**config.mk**
```make
export PLATFORM = asap7
export DESIGN_NAME = drive_ramp_sequencer
export DESIGN_NICKNAME = d
export VERILOG_FILES = /design/src/rtl/drive_ramp_sequencer.sv
export SDC_FILE = /design/constraint.sdc
export NUM_CORES = 1
export LEC_CHECK = 0
export BUFFER_PORTS_ARGS = -buffer_cell BUFx2_ASAP7_75t_R
export CAP_MARGIN = 20
export CORE_MARGIN = 1.2
export CORE_UTILIZATION = 25
export CORNER = TC
export DETAILED_ROUTE_END_ITERATION = 16
export HOLD_SLACK_MARGIN = 5.0
export PLACE_DENSITY = 0.48
export SKIP_LAST_GASP = 1
export SLEW_MARGIN = 20
export SYNTH_ARGS = -nofsm -noshare
export SYNTH_HDL_FRONTEND = slang
export SYNTH_SLANG_ARGS = --single-unit
```
**constraint.sdc**
```tcl
# times in ps, capacitances in fF
create_clock -name CLK -period 540 [get_ports CLK]
set_input_delay 81 -clock CLK [delete_from_list [all_inputs] [get_ports CLK]]
set_output_delay 81 -clock CLK [all_outputs]
set_load 2 [all_outputs]
```
**src/rtl/drive_ramp_sequencer.sv**
```systemverilog
// Ramp sequencer for a two-channel PWM drive: ramps speed codes toward a commanded
// target one code per step, holds for a number of ticks, then decelerates to stop.
module drive_ramp_sequencer #(
  parameter int TICK_DIV   = 128,
  parameter int RAMP_TICKS = 4
) (
  input  logic       CLK,
  input  logic       RST_N,
  input  logic       CMD_VALID,
  output logic       CMD_READY,
  input  logic [1:0] CMD_SPEED_A,
  input  logic [1:0] CMD_SPEED_B,
  input  logic [7:0] CMD_TICKS,
  input  logic       ABORT,
  output logic [1:0] DriveA,
  output logic [1:0] DriveB,
  output logic       BUSY,
  output logic       DONE
);

  localparam int PW = (TICK_DIV > 1) ? $clog2(TICK_DIV) : 1;
  localparam int SW = (RAMP_TICKS > 1) ? $clog2(RAMP_TICKS) : 1;
  localparam logic [PW-1:0] PRESC_LAST = PW'(TICK_DIV - 1);
  localparam logic [SW-1:0] STEP_LAST  = SW'(RAMP_TICKS - 1);

  typedef enum logic [1:0] {IDLE, RAMP, HOLD, DECEL} state_t;

  state_t state, next_state;

  logic [1:0]    tgt_a, tgt_b, pend_a, pend_b;
  logic [7:0]    tgt_ticks, pend_ticks, hold_cnt;
  logic          pend_valid, done_q, ready_en;
  logic [PW-1:0] presc;
  logic [SW-1:0] step_cnt;

  logic [1:0]    a_nxt, b_nxt, tgt_a_nxt, tgt_b_nxt, pend_a_nxt, pend_b_nxt;
  logic [7:0]    tgt_ticks_nxt, pend_ticks_nxt, hold_nxt;
  logic          pend_valid_nxt, done_set;
  logic          tick, step, fire, clear_cnt, hold_expired;

  // Code 3 is not a legal speed; it is folded onto half speed at capture.
  function automatic logic [1:0] fix_code(input logic [1:0] c);
    return (c == 2'd3) ? 2'd1 : c;
  endfunction

  function automatic logic [1:0] step_toward(input logic [1:0] cur, input logic [1:0] tgt);
    if (cur < tgt)      return cur + 2'd1;
    else if (cur > tgt) return cur - 2'd1;
    else                return cur;
  endfunction

  // ready_en keeps CMD_READY low until the first edge after reset is released.
  assign CMD_READY    = ready_en & ~pend_valid & ~ABORT;
  assign fire         = CMD_VALID & CMD_READY;
  assign BUSY         = (state != IDLE);
  assign DONE         = done_q;
  assign tick         = (presc == PRESC_LAST);
  assign step         = tick && (step_cnt == STEP_LAST);
  assign clear_cnt    = (next_state != state) || (state == IDLE);
  assign hold_expired = (hold_cnt == 8'd0) || (tick && (hold_cnt == 8'd1));

  always_comb begin
    next_state     = state;
    a_nxt          = DriveA;
    b_nxt          = DriveB;
    tgt_a_nxt      = tgt_a;
    tgt_b_nxt      = tgt_b;
    tgt_ticks_nxt  = tgt_ticks;
    pend_valid_nxt = pend_valid;
    pend_a_nxt     = pend_a;
    pend_b_nxt     = pend_b;
    pend_ticks_nxt = pend_ticks;
    hold_nxt       = hold_cnt;
    done_set       = 1'b0;

    if (fire && (state != IDLE)) begin
      pend_valid_nxt = 1'b1;
      pend_a_nxt     = fix_code(CMD_SPEED_A);
      pend_b_nxt     = fix_code(CMD_SPEED_B);
      pend_ticks_nxt = CMD_TICKS;
    end

    case (state)
      IDLE: begin
        // A command left pending at the end of a decel is launched from here.
        if (ABORT) begin
          pend_valid_nxt = 1'b0;
        end else if (fire) begin
          tgt_a_nxt     = fix_code(CMD_SPEED_A);
          tgt_b_nxt     = fix_code(CMD_SPEED_B);
          tgt_ticks_nxt = CMD_TICKS;
          next_state    = RAMP;
        end else if (pend_valid) begin
          tgt_a_nxt      = pend_a;
          tgt_b_nxt      = pend_b;
          tgt_ticks_nxt  = pend_ticks;
          pend_valid_nxt = 1'b0;
          next_state     = RAMP;
        end
      end
      RAMP: begin
        if (ABORT) begin
          pend_valid_nxt = 1'b0;
          tgt_a_nxt      = 2'd0;
          tgt_b_nxt      = 2'd0;
          next_state     = DECEL;
        end else begin
          if (step) begin
            a_nxt = step_toward(DriveA, tgt_a);
            b_nxt = step_toward(DriveB, tgt_b);
          end
          if ((a_nxt == tgt_a) && (b_nxt == tgt_b)) begin
            hold_nxt   = tgt_ticks;
            next_state = HOLD;
          end
        end
      end
      HOLD: begin
        if (ABORT) begin
          pend_valid_nxt = 1'b0;
          tgt_a_nxt      = 2'd0;
          tgt_b_nxt      = 2'd0;
          next_state     = DECEL;
        end else if (hold_expired) begin
          // A command arriving on the expiry edge chains directly instead of parking.
          if (pend_valid) begin
            tgt_a_nxt      = pend_a;
            tgt_b_nxt      = pend_b;
            tgt_ticks_nxt  = pend_ticks;
            pend_valid_nxt = 1'b0;
            next_state     = RAMP;
          end else if (fire) begin
            tgt_a_nxt      = fix_code(CMD_SPEED_A);
            tgt_b_nxt      = fix_code(CMD_SPEED_B);
            tgt_ticks_nxt  = CMD_TICKS;
            pend_valid_nxt = 1'b0;
            next_state     = RAMP;
          end else begin
            tgt_a_nxt  = 2'd0;
            tgt_b_nxt  = 2'd0;
            next_state = DECEL;
          end
        end else if (tick) begin
          hold_nxt = hold_cnt - 8'd1;
        end
      end
      DECEL: begin
        if (ABORT) pend_valid_nxt = 1'b0;
        if (step) begin
          a_nxt = step_toward(DriveA, 2'd0);
          b_nxt = step_toward(DriveB, 2'd0);
        end
        if ((a_nxt == 2'd0) && (b_nxt == 2'd0)) begin
          done_set   = 1'b1;
          next_state = IDLE;
        end
      end
      default: next_state = IDLE;
    endcase
  end

  // Prescaler and step counter restart on every state entry.
  always_ff @(posedge CLK or negedge RST_N) begin
    if (!RST_N) begin
      state      <= IDLE;
      DriveA     <= 2'd0;
      DriveB     <= 2'd0;
      tgt_a      <= 2'd0;
      tgt_b      <= 2'd0;
      tgt_ticks  <= 8'd0;
      pend_valid <= 1'b0;
      pend_a     <= 2'd0;
      pend_b     <= 2'd0;
      pend_ticks <= 8'd0;
      hold_cnt   <= 8'd0;
      presc      <= '0;
      step_cnt   <= '0;
      done_q     <= 1'b0;
      ready_en   <= 1'b0;
    end else begin
      state      <= next_state;
      DriveA     <= a_nxt;
      DriveB     <= b_nxt;
      tgt_a      <= tgt_a_nxt;
      tgt_b      <= tgt_b_nxt;
      tgt_ticks  <= tgt_ticks_nxt;
      pend_valid <= pend_valid_nxt;
      pend_a     <= pend_a_nxt;
      pend_b     <= pend_b_nxt;
      pend_ticks <= pend_ticks_nxt;
      hold_cnt   <= hold_nxt;
      done_q     <= done_set;
      ready_en   <= 1'b1;
      if (clear_cnt || tick) presc <= '0;
      else                   presc <= presc + 1'b1;
      if (clear_cnt)         step_cnt <= '0;
      else if (tick)         step_cnt <= (step_cnt == STEP_LAST) ? '0 : step_cnt + 1'b1;
    end
  end

endmodule

```
### Word level (Yosys, flattened, before mapping)

Index checks and enable logic that the tools add are counted.

| storage, ports and cells | value |
|---|---|
| output and inout port bits | 7 |
| flip-flop bits (word level) | 50 |

| cells by class | value |
|---|---|
| bitwise operators | 5 |
| add/sub/neg operators | 7 |
| reductions and logical operators | 23 |
| mux-type cells | 80 |
| $lt $le $gt $ge | 6 |
| eq/ne operators | 22 |

Operator list:

| operator | number |
|---|---|
| 2-bit 2-to-1 mux | 48 |
| 8-bit 2-to-1 mux | 12 |
| 8-bit case mux with 2 select lines | 2 |
| 2-bit != test, second input constant | 8 |
| 2-bit case mux with 3 select lines | 2 |
| 6-bit AND reduction | 2 |
| 1-bit 2-to-1 mux | 11 |
| 2-bit == test, second input constant | 5 |
| 2-bit nonzero test | 5 |
| 3-bit != test, second input constant | 3 |
| 8-bit by 1-bit == test with 1-bit output, second input constant | 1 |
| 8-bit logical NOT | 1 |
| 2-bit case mux with 2 select lines | 2 |
| 2-bit case mux with 4 select lines | 1 |
| 8-bit by 1-bit subtractor with 8-bit output, second input constant | 1 |
| 7-bit by 1-bit adder with 7-bit output, second input constant | 1 |
| 7-bit == test, second input constant | 1 |
| 7-bit 2-to-1 mux | 1 |
| 2-bit by 1-bit adder with 2-bit output, second input constant | 3 |
| 2-bit logical NOT | 3 |
| 1-bit logical AND | 5 |
| 5-bit AND reduction | 1 |
| 2-bit == test | 2 |
| 2-bit by 1-bit > comparator with 1-bit output, second input constant | 2 |
| other kinds (12) | 20 |

### Logic depth before layout (Yosys ltp)

Gate-level depths: netlist of the first run.

| logic depth | value |
|---|---|
| depth after elaboration | 15 |
| mapped depth | 9 |
| gate-level depth less buffers | 6 |

### Least setup slack after synthesis of the first run

OpenSTA, ideal clock, no wires.

| timing path | value |
|---|---|
| kind | reg-to-reg |
| start | register presc[0] |
| end | register hold_cnt[7] |
| data arrival time | 337.3 ps |
| period minus slack after synthesis | 356.4 ps |
| path buffers | 1 |
| slack | 183.6 ps |
| setup time | 19.1 ps |
| cell stages (with the launch flop) | 8 |
| cells stage by stage | DFFASRHQNx1 -> OR5x1 -> BUFx6f -> OR5x1 -> OA21x2 -> AND5x2 -> OAI21x1 -> OA22x2 |

| between the ends | value |
|---|---|
| word-level cells in the longest chain between the ends | 9 |

RTL lines:

| element | RTL line | text |
|---|---|---|
| from (decl) | 33 | `logic [PW-1:0] presc;` |
| from (signal assigned) | 195 | `else presc <= presc + 1'b1;` |
| 7-bit == test * | 57 | `assign tick = (presc == PRESC_LAST);` |
| 1-bit logical AND | 58 | `assign step = tick && (step_cnt == STEP_LAST);` |
| 2-bit 2-to-1 mux | 108 | `if (step) begin` |
| 2-bit 2-to-1 mux | 102 | `if (ABORT) begin` |
| 2-bit 2-to-1 mux | 83 | `case (state)` |
| 2-bit == test | 112 | `if ((a_nxt == tgt_a) && (b_nxt == tgt_b)) begin` |
| 1-bit logical AND | 112 |  |
| 2-bit != test (no source line) | - |  |
| 6-bit AND reduction (no source line) * | - |  |
| to (signal assigned) | 191 | `hold_cnt <= hold_nxt;` |
| to (decl) | 31 | `logic [7:0] tgt_ticks, pend_ticks, hold_cnt;` |

Every way passes the cells marked *; elsewhere a longest branch is shown, timed or not. The select of a mux whose other input is x is not followed.
A chain may end at the register's enable or synchronous reset.

### Worst setup path in the final report of the first run

Ends and elaborated chain as after synthesis.

==> results of run 1 <==
-- sequential cells by signal, summed over array words and instances (netlist names), 7 cells and up --
signal,cells
hold_cnt,8
pend_ticks,8
tgt_ticks,8
presc,7
-- synth_stat cells, drive strengths merged, types with 5 or more instances --
master / number
DFFASRHQN: 50
OR5: 5
OA211: 21
AO221: 5
AND3: 14
INV: 26
AOI21: 18
OR4: 6
OR2: 6
OR3: 7
OA21: 27
AO21: 17
OAI22: 7
AND4: 9
BUF: 16
NOR2: 9
NAND2: 38
AND2: 8
-- worst paths after layout --
| kind | startpoint | to | cells after the start |
|---|---|---|---|
| min in group asynchronous | RST_N | presc[1]$_DFF_PN0_ | 2 |
| worst max register to register | presc[0]$_DFF_PN0_ | hold_cnt[7]$_DFFE_PN0P_ | 6 |
| worst min register to register | tgt_ticks[6]$_DFFE_PN0P_ | tgt_ticks[6]$_DFFE_PN0P_ | 1 |
| worst max-delay path | presc[0]$_DFF_PN0_ | hold_cnt[7]$_DFFE_PN0P_ | 6 |
| worst min-delay path | CMD_TICKS[1] | pend_ticks[1]$_DFFE_PN0P_ | 2 |
| max in group asynchronous | RST_N | tgt_b[0]$_DFFE_PN0P_ | 2 |
-- logic make-up (layout without fill, tap and decap cells) --
family                    count (synthesis)  count (layout)
DFF                                      50              50
other                                     1              51
AOI/OAI and AO/OA                       108             108
and+or+nand+nor                         108             108
buffers and inverters                    42              59
xor gates and xnor gates                  7               7
-- layout make-up --
class	instances	area (µm²)
flip-flops and latches	50	19.0
well taps	98	2.86
clock buffers	5	0.510
tie cells	51	2.23
repair buffers	25	1.87
multi-input cells	223	24.1
fillers	843	126
clock inverters	3	0.306
inverters	26	1.14
-- critical path: cells and delay by family (launching register included) --
family	cells	cell delay, ps
flops	1	83
compound gates	3	113
simple gates	3	191
-- stage by stage --
step / util [%] / cell area [µm²] / worst slack (ps) / power, W
floorplan: - / 47.9 / 184 / 0.000394
global placement: 28.8 / 51.1 / 145 / 0.000417
detailed placement: 28.8 / 51.1 / 142 / 0.000419
CTS: 29.2 / 52.0 / 138 / 0.000479
global route: 29.2 / 52.0 / 127 / 0.000497
finish: 29.2 / 52.0 / 133 / 0.000476
-- power groups by stage --
stage	sequential [W]	combinational (W)	clock, W
after floorplan	0.000194	0.000199	0
after global placement	0.000200	0.000217	0
after detailed placement	0.000200	0.000219	0
after CTS	0.000197	0.000219	0.0000627
after global routing	0.000200	0.000231	0.0000661
final	0.000197	0.000219	0.0000609
-- per-layer routing --
metal	wire length (µm)	global-route usage (%)	vias to the layer above
M1	-	-	1218
M2	421	11.5	1865
M3	423	8.42	122
M4	61	1.40	19
M5	19	1.24	0
M6	0	0	0
M7	0	0	-
==> reports/summary.txt, run 1 <==
outcome: completed
Iteration-0 DRC Markers: 80
IO Port Bufs: 22
worst-path cell chain: OR5x1 -> OR5x1 -> OA21x2 -> AND5x2 -> OAI21x1 -> OA22x2
CP arrival: 453 ps
RePlAce Congestion: 0.554
Yosys top cell area share: 41.5%
unrepaired setup endpoints after global routing: no
Final ANT Viol Nets: 0
switching part of the total power: 40.2%
Synth warnings: 1
post-synthesis xor/xnor area fraction: 2.46%
Pre-Repair DR Iteration Count: 4
via count: 3224
CTS H-tree lvls: 2
max cap viols: 0
top cells by area, synth: DFFASRHQNx1, NAND2x1, OA21x2, OA211x2, AOI21x1
Yosys reg bits: 50
Clk network pwr share: 12.8%
Residual DRC: 0
Crit Path Class: flip-flop to flip-flop
CP Capture Type: flip-flop
fraction of layout cells with a size suffix above 1: 30.8%
clock skew: 4.72 ps
sequential power share: 41.3%
syn_area_per_cell: 0.145 µm²
CTS tree: built
clock latency on the worst-skew pair: 62 ps
CTS Hold Bufs: 0
CTS Buf Count: 5
Core Area: 178 µm²
most frequent cells in the layout: TIEHIx1, DFFASRHQNx1, NAND2x1, OA21x2, INVx1
post-layout min period: 407 ps
maximum vdd drop: 1.53 mV
Yosys cell types: 40
Pins Over Slew Limit: 0
die extent in y: 15.9 µm
PwrDens: 9160 nW/µm²
setup TNS: 0 ps
crit-path most repeated cell: OR5x1
area delta synth->final: 13.8%
die width: 15.9 µm
n_diodes: 0
dpl hpwl: 674 µm
Nets: 398
Total GRT Usage: 4.61%
worst hold slack: 37.8 ps
Final setup viols: 0
post-CTS setup buffers: 0
peak per-stage delay on the critical path: 88 ps
Avg Vias per Cell: 6.70
Hold Crit Class: primary input to flip-flop
first-pass GRT wire length: 1480 µm
post-synthesis cell count: 316
combinational fraction of design power: 45.9%
Post-Layout Cell Count: 481
Detailed Route WL: 925 µm
Slew HR: 38.2%
Tcrit/Tclk final: 75.4%
Reg2Reg Setup Slack: 133 ps
Worst-path clk slew: 32 ps
Leakage: 35.2 nW
commonest non-fill, non-tap cell in the layout: TIEHIx1
die area: 253 µm²
Hold Fails Final Rpt: 0
required time of the critical path: 586 ps
Placed Cells: 473
Max Root-Sink Buffers: 2
largest family of logic cells by synthesized area: compound AO/OA/AOI/OAI gates
Compound-Gate Fraction of Synth Area: 27.3%
measured slew at the worst slew-check pin: 198 ps
largest net degree at the start of global routing: 51
internal power: 0.000284 W
Avg WL per Cell: 1.92 µm
sw power: 0.000192 W
register area share after synthesis: 41.5%
Top-Level Pins: 23
initial core utilization: 25.7%
crit path launch type: flip-flop
CTS sink count: 50
Most used DFF post-synth: DFFASRHQNx1
total grt overflow: 0
CTS resizes: 0
Root Driver: BUFx4
Mapped Area: 45.7 µm²
simple logic cell fraction of the synthesized area: 23.1%
CP max FO: 10
Async SR Flop Fraction: 100%
number of global-route vias before repair: 2832
adder-cell share of the synthesized area: 0%
fmax: 2460 MHz
row count: 49
slowest cell on the critical path: OR5x1
leading area contributor after synthesis: DFFASRHQNx1
Power figures use the tool's default switching activity.
==> inputs of run 2 (changes only) <==
==> constraint.sdc (replaced) <==
# times in ps, capacitances in fF
create_clock -name CLK -period 400 [get_ports CLK]
set_input_delay 60 -clock CLK [delete_from_list [all_inputs] [get_ports CLK]]
set_output_delay 60 -clock CLK [all_outputs]
set_load 2 [all_outputs]
==> run 2 against run 1 <==
  * Hold slack worse by 25 ps
  * Design area is 3.0% higher
  * Register-to-register slack worse by 100 ps
==> reports/summary.txt, run 2 (synthesized netlist as in run 1, its figures left out) <==
measured slew at the worst slew-check pin: 90.3 ps (-107 ps)
first-pass GRT wire length: 1510 µm (+2.3%)
die area: 253 µm² (unchanged)
Top-Level Pins: 23 (unchanged)
IO Port Bufs: 22 (unchanged)
Clk network pwr share: 12.6% (-0.2 points)
total grt overflow: 0 (unchanged)
die extent in y: 15.9 µm (unchanged)
worst hold slack: 12.7 ps (-25.1 ps)
n_diodes: 0 (unchanged)
Final setup viols: 0 (unchanged)
FF/Latch Area: 19.0 µm² (unchanged)
clock skew: 4.37 ps (-0.352 ps)
Final ANT Viol Nets: 0 (unchanged)
Pins Over Slew Limit: 0 (unchanged)
Tcrit/Tclk final: 92.9% (+17 points)
largest net degree at the start of global routing: 51 (unchanged)
Worst-path clk slew: 28 ps (-4 ps)
Design Power: 0.000659 W (+38%)
Max Root-Sink Buffers: 2 (unchanged)
M4 Usage GRT: 1.32% (-0.079 points)
CTS tree: built
required time of the critical path: 444 ps (-142 ps)
Avg Vias per Cell: 6.61 (-1.4%)
area delta synth->final: 17.2%
CTS sink count: 50 (unchanged)
sequential power share: 39.6% (-1.7 points)
setup ws final: 28.4 ps (-104 ps)
Core Area: 178 µm² (unchanged)
Top Usage Layer GRT: M2
multi-input logic area: 24.1 µm² (unchanged)
max cap viols: 0 (unchanged)
clock latency on the worst-skew pair: 61 ps (about the same)
Avg WL per Cell: 1.88 µm (-2.3%)
post-layout min period: 372 ps (-35.7 ps)
CP Capture Type: flip-flop
Nets: 411 (+3.3%)
crit path launch type: flip-flop
via count: 3265 (+1.3%)
fmax: 2690 MHz (+9.6%)
switching part of the total power: 39.1% (-1.1 points)
Slew HR: 71.8% (+34 points)
CTS Buf Count: 5 (unchanged)
most frequent cells in the layout: TIEHIx1, DFFASRHQNx1, NAND2x1, OA21x2, INVx1
M2 capacity usage during global routing: 11.7% (+0.19 points)
pre-CTS setup slack: 37.1 ps (-105 ps)
biggest regs: hold_cnt (8), pend_ticks (8), tgt_ticks (8)
Iteration-0 DRC Markers: 74 (-7.5%)
Pre-Repair DR Iteration Count: 3 (-1)
PwrDens: 12300 nW/µm² (+34%)
post-CTS setup buffers: 0 (unchanged)
unrepaired setup endpoints after global routing: no
CP max FO: 10 (unchanged)
commonest non-fill, non-tap cell in the layout: TIEHIx1
Detailed Route WL: 928 µm (+0.32%)
CP arrival: 415 ps (-38 ps)
die width: 15.9 µm (unchanged)
RePlAce Congestion: 0.547 (-1.2%)
number of global-route vias before repair: 3016 (+6.5%)
combinational fraction of design power: 47.8% (+1.9 points)
Residual DRC: 0 (unchanged)
sw power: 0.000258 W (+35%)
GR Util M3: 8.45% (+0.036 points)
dpl hpwl: 692 µm (+2.5%)
setup TNS: 0 ps (unchanged)
Hold Fails Final Rpt: 0 (unchanged)
Hold Crit Class: primary input to async pin
Leakage: 37.9 nW (+7.4%)
initial core utilization: 25.7% (unchanged)
row count: 49 (unchanged)
internal power: 0.000401 W (+41%)
Fill cells: 830 (-1.5%)
outcome: completed
Total GRT Usage: 4.70% (+0.090 points)
maximum vdd drop: 2.20 mV (+44%)
fraction of layout cells with a size suffix above 1: 33.1% (+2.3 points)
Root Driver: BUFx4
CTS H-tree lvls: 2 (unchanged)
Crit Path Class: flip-flop to flip-flop
-- run 2: repair_timing --
item,4_1_cts,5_1_grt
resized for setup,0,0
endpoints found under the hold margin,0,10
hold buffers,0,1
-- run 2: final cells by class --
| class | instances | share of cell area (%) |
|---|---|---|
| tie cells | 51 | 4.17 |
| flip-flops and latches | 50 | 35.4 |
| inverters | 26 | 2.13 |
| well taps | 98 | 5.34 |
| repair buffers | 38 | 6.35 |
| clock buffers | 6 | 1.28 |
| clock inverters | 2 | 0.272 |
| multi-input cells | 223 | 45.0 |
-- run 2: worst max-delay path: stages, from the launching register on --
cell and delay, ps:
DFFASRHQNx1 73, OR5x1 70, OR5x1 57, OA21x2 24
AND5x2 40, OAI21x1 48, OA22x2 39
-- run 2: worst paths after layout --
| check | slack (ps) | cells after the start | end | start |
|---|---|---|---|---|
| setup / recovery | 28 | 6 | hold_cnt[7]$_DFFE_PN0P_ | presc[4]$_DFF_PN0_ |
| hold / removal | 13 | 2 | presc[0]$_DFF_PN0_ | RST_N |
| setup reg to reg | 28 | 6 | hold_cnt[7]$_DFFE_PN0P_ | presc[4]$_DFF_PN0_ |
| hold reg to reg | 56 | 1 | pend_b[1]$_DFFE_PN0P_ | pend_b[1]$_DFFE_PN0P_ |
| max in group asynchronous | 297 | 4 | tgt_ticks[4]$_DFFE_PN0P_ | RST_N |
| min in group CLK | 18 | 3 | pend_a[1]$_DFFE_PN0P_ | CMD_SPEED_A[1] |
-- run 2: layer usage --
| layer | vias up | wire, µm |
|---|---|---|
| M4 | 18 | 63 |
| M1 | 1244 | - |
| M5 | 0 | 25 |
| M3 | 121 | 410 |
| M6 | 0 | 0 |
| M7 | - | 0 |
| M2 | 1882 | 428 |
-- run 2: power by group through the flow --
| stage | Clock, W | Combinational (W) | Sequential (W) |
|---|---|---|---|
| after floorplan | 0 | 0.000269 | 0.000263 |
| after global placement | 0 | 0.000312 | 0.000266 |
| after detailed placement | 0 | 0.000313 | 0.000267 |
| after CTS | 0.0000857 | 0.000314 | 0.000262 |
| after global routing | 0.0000902 | 0.000332 | 0.000266 |
| final | 0.0000831 | 0.000315 | 0.000261 |
-- run 2: metrics by stage --
| step | utilization (%) | cell area [µm²] | std cells |
|---|---|---|---|
| 2_1_floorplan | - | 47.9 | 366 |
| 3_3_place_gp | 29.2 | 52.0 | 483 |
| 3_5_place_dp | 29.2 | 52.0 | 483 |
| 4_1_cts | 29.7 | 52.9 | 491 |
| 5_1_grt | 30.1 | 53.5 | 494 |
| 6_report | 30.1 | 53.5 | 494 |
==> inputs of run 3 (changes only) <==
--- a/config.mk
+++ b/config.mk
@@ -7,12 +7,14 @@
 export LEC_CHECK = 0
 export BUFFER_PORTS_ARGS = -buffer_cell BUFx2_ASAP7_75t_R
 export CAP_MARGIN = 20
+export CELL_PAD_IN_SITES_DETAIL_PLACEMENT = 0
+export CELL_PAD_IN_SITES_GLOBAL_PLACEMENT = 1
 export CORE_MARGIN = 1.2
 export CORE_UTILIZATION = 25
 export CORNER = TC
 export DETAILED_ROUTE_END_ITERATION = 16
 export HOLD_SLACK_MARGIN = 5.0
-export PLACE_DENSITY = 0.48
+export PLACE_DENSITY = 0.49
 export SKIP_LAST_GASP = 1
 export SLEW_MARGIN = 20
 export SYNTH_ARGS = -nofsm -noshare
==> run 3 against run 2 <==
  * Hold slack gained 5.2 ps
  * Via count about the same
  * Sequential power rose by 2%
  * First-iteration DRC count rose by 5.4%
  * Fmax is 0.11% higher
  * Total power up 0.80%
  * Routed wire length rose by 5.9%
  * Clock skew grew 1.1 ps
  * Largest power group unchanged
==> reports/summary.txt, run 3 (synthesized netlist as in run 1, its figures left out) <==
die width: 15.9 µm (unchanged)
CP arrival: 412 ps (-3 ps)
worst hold slack: 17.9 ps (+5.18 ps)
switching part of the total power: 39.4% (+0.28 points)
Top-Level Pins: 23 (unchanged)
Hold Crit Class: primary input to flip-flop
CTS tree: built
most frequent cells in the layout: TIEHIx1, DFFASRHQNx1, NAND2x1, OA21x2, INVx1
Clk network pwr share: 13.3% (+0.7 points)
CP max FO: 10 (unchanged)
max cap viols: 0 (unchanged)
Placed Cells: 485 (+0.41%)
die area: 253 µm² (unchanged)
Detailed Route WL: 983 µm (+5.9%)
IO Port Bufs: 22 (unchanged)
initial core utilization: 25.7% (unchanged)
fraction of layout cells with a size suffix above 1: 32.9% (-0.17 points)
unrepaired setup endpoints after global routing: no
CP Capture Type: flip-flop
Final ANT Viol Nets: 0 (unchanged)
Core Area: 178 µm² (unchanged)
maximum vdd drop: 2.38 mV (+8.3%)
largest net degree at the start of global routing: 51 (unchanged)
internal power: 0.000402 W (+0.34%)
Avg WL per Cell: 1.99 µm (+6.1%)
Hold Fails Final Rpt: 0 (unchanged)
pre-CTS setup slack: 33.3 ps (-3.87 ps)
PwrDens: 12500 nW/µm² (+1.6%)
area delta synth->final: 16.3%
Crit Path Class: flip-flop to flip-flop
CTS Buf Count: 5 (unchanged)
clock latency on the worst-skew pair: 62 ps (about the same)
commonest non-fill, non-tap cell in the layout: TIEHIx1
row count: 49 (unchanged)
sw power: 0.000262 W (+1.5%)
biggest regs: hold_cnt (8), pend_ticks (8), tgt_ticks (8)
Root Driver: BUFx4
outcome: completed
total grt overflow: 0 (unchanged)
first-pass GRT wire length: 1570 µm (+4.1%)
Slew HR: 28.0% (-44 points)
RePlAce Congestion: 0.537 (-1.8%)
measured slew at the worst slew-check pin: 231 ps (+140 ps)
die extent in y: 15.9 µm (unchanged)
CTS sink count: 50 (unchanged)
clock skew: 5.46 ps (+1.10 ps)
Post-Layout Cell Count: 493 (-0.20%)
setup ws final: 28.8 ps (+0.418 ps)
Pre-Repair DR Iteration Count: 3 (unchanged)
dpl hpwl: 727 µm (+5.1%)
via count: 3263 (-0.061%)
Leakage: 37.4 nW (-1.1%)
Design Power: 0.000664 W (+0.80%)
number of global-route vias before repair: 2971 (-1.5%)
required time of the critical path: 441 ps (-3 ps)
Max Root-Sink Buffers: 2 (unchanged)
Final setup viols: 0 (unchanged)
setup TNS: 0 ps (unchanged)
CTS H-tree lvls: 2 (unchanged)
post-CTS setup buffers: 0 (unchanged)
n_diodes: 0 (unchanged)
CTS Hold Bufs: 0 (unchanged)
post-layout min period: 371 ps (-0.418 ps)
crit path launch type: flip-flop
Residual DRC: 0 (unchanged)
Avg Vias per Cell: 6.62 (+0.14%)
Iteration-0 DRC Markers: 78 (+5.4%)
combinational fraction of design power: 46.8% (-1.0 points)
sequential power share: 39.9% (+0.3 points)
Nets: 410 (-0.24%)
Tcrit/Tclk final: 92.8% (-0.10 points)
CTS resizes: 0 (unchanged)
Pins Over Slew Limit: 0 (unchanged)
fmax: 2690 MHz (+0.11%)
Total GRT Usage: 4.98% (+0.27 points)
Worst-path clk slew: 30 ps (+2 ps)
==> run 3: cell types whose count changed in the layout (fill, tap and decap cells not counted) <==
cell and change:
BUFx10 +1, INVx6 +1, BUFx8 -1, BUFx3 +2, BUFx16f -1, BUFx2 -1, INVx3 -1, BUFx12f -1
==> run 3: critical path: stages (launching register included) <==
cell and delay (ps):
DFFASRHQNx1 80, OR5x1 67, BUFx3 35, NOR3x1 20, OA21x2 29, AND5x2 54
OAI21x1 38, OAI22x1 26
==> run 3: final timing paths <==
path | endpoint | slack (ps) | depth (start not counted) | start
max | hold_cnt[5]$_DFFE_PN0P_ | 29 | 7 | presc[1]$_DFF_PN0_
min | pend_a[1]$_DFFE_PN0P_ | 18 | 3 | CMD_SPEED_A[1]
max reg2reg | hold_cnt[5]$_DFFE_PN0P_ | 29 | 7 | presc[1]$_DFF_PN0_
min reg2reg | pend_b[1]$_DFFE_PN0P_ | 56 | 1 | pend_b[1]$_DFFE_PN0P_
max in group asynchronous | presc[5]$_DFF_PN0_ | 311 | 1 | RST_N
min in group asynchronous | pend_ticks[5]$_DFFE_PN0P_ | 41 | 1 | RST_N
==> run 3: cell type report <==
cell class	instances	area, µm²
Multi-Input combinational cell	223	24.1
Clock inverter	2	0.190
Sequential cell	50	19.0
Tie cell	51	2.23
Fill cell	865	125
Inverter	26	1.14
Timing Repair Buffer	37	2.92
Tap cell	98	2.86
Clock buffer	6	0.714
==> run 3: per-layer routing <==
layer  global-route usage [%]  vias to the layer above  wire, µm
M1                          -                     1242         -
M2                       12.3                     1899       437
M6                          0                        0         0
M4                       1.52                       17        58
M5                       1.37                        0        24
M3                       9.13                      105       463
M7                          0                        -         0
==> run 3: metrics by stage <==
stage | util (%) | instance area (µm²)
after CTS | 29.8 | 53.1
after global routing | 29.8 | 53.1
after floorplan | - | 47.9
after global placement | 29.3 | 52.2
after detailed placement | 29.3 | 52.2
final | 29.8 | 53.1
==> run 3: power groups by stage <==
stage	clock (W)	sequential [W]	combinational, W
detailed placement	0	0.000271	0.000312
global placement	0	0.000271	0.000313
CTS	0.0000913	0.000266	0.000313
global route	0.0000962	0.000271	0.000329
floorplan	0	0.000263	0.000269
finish	0.0000884	0.000265	0.000311
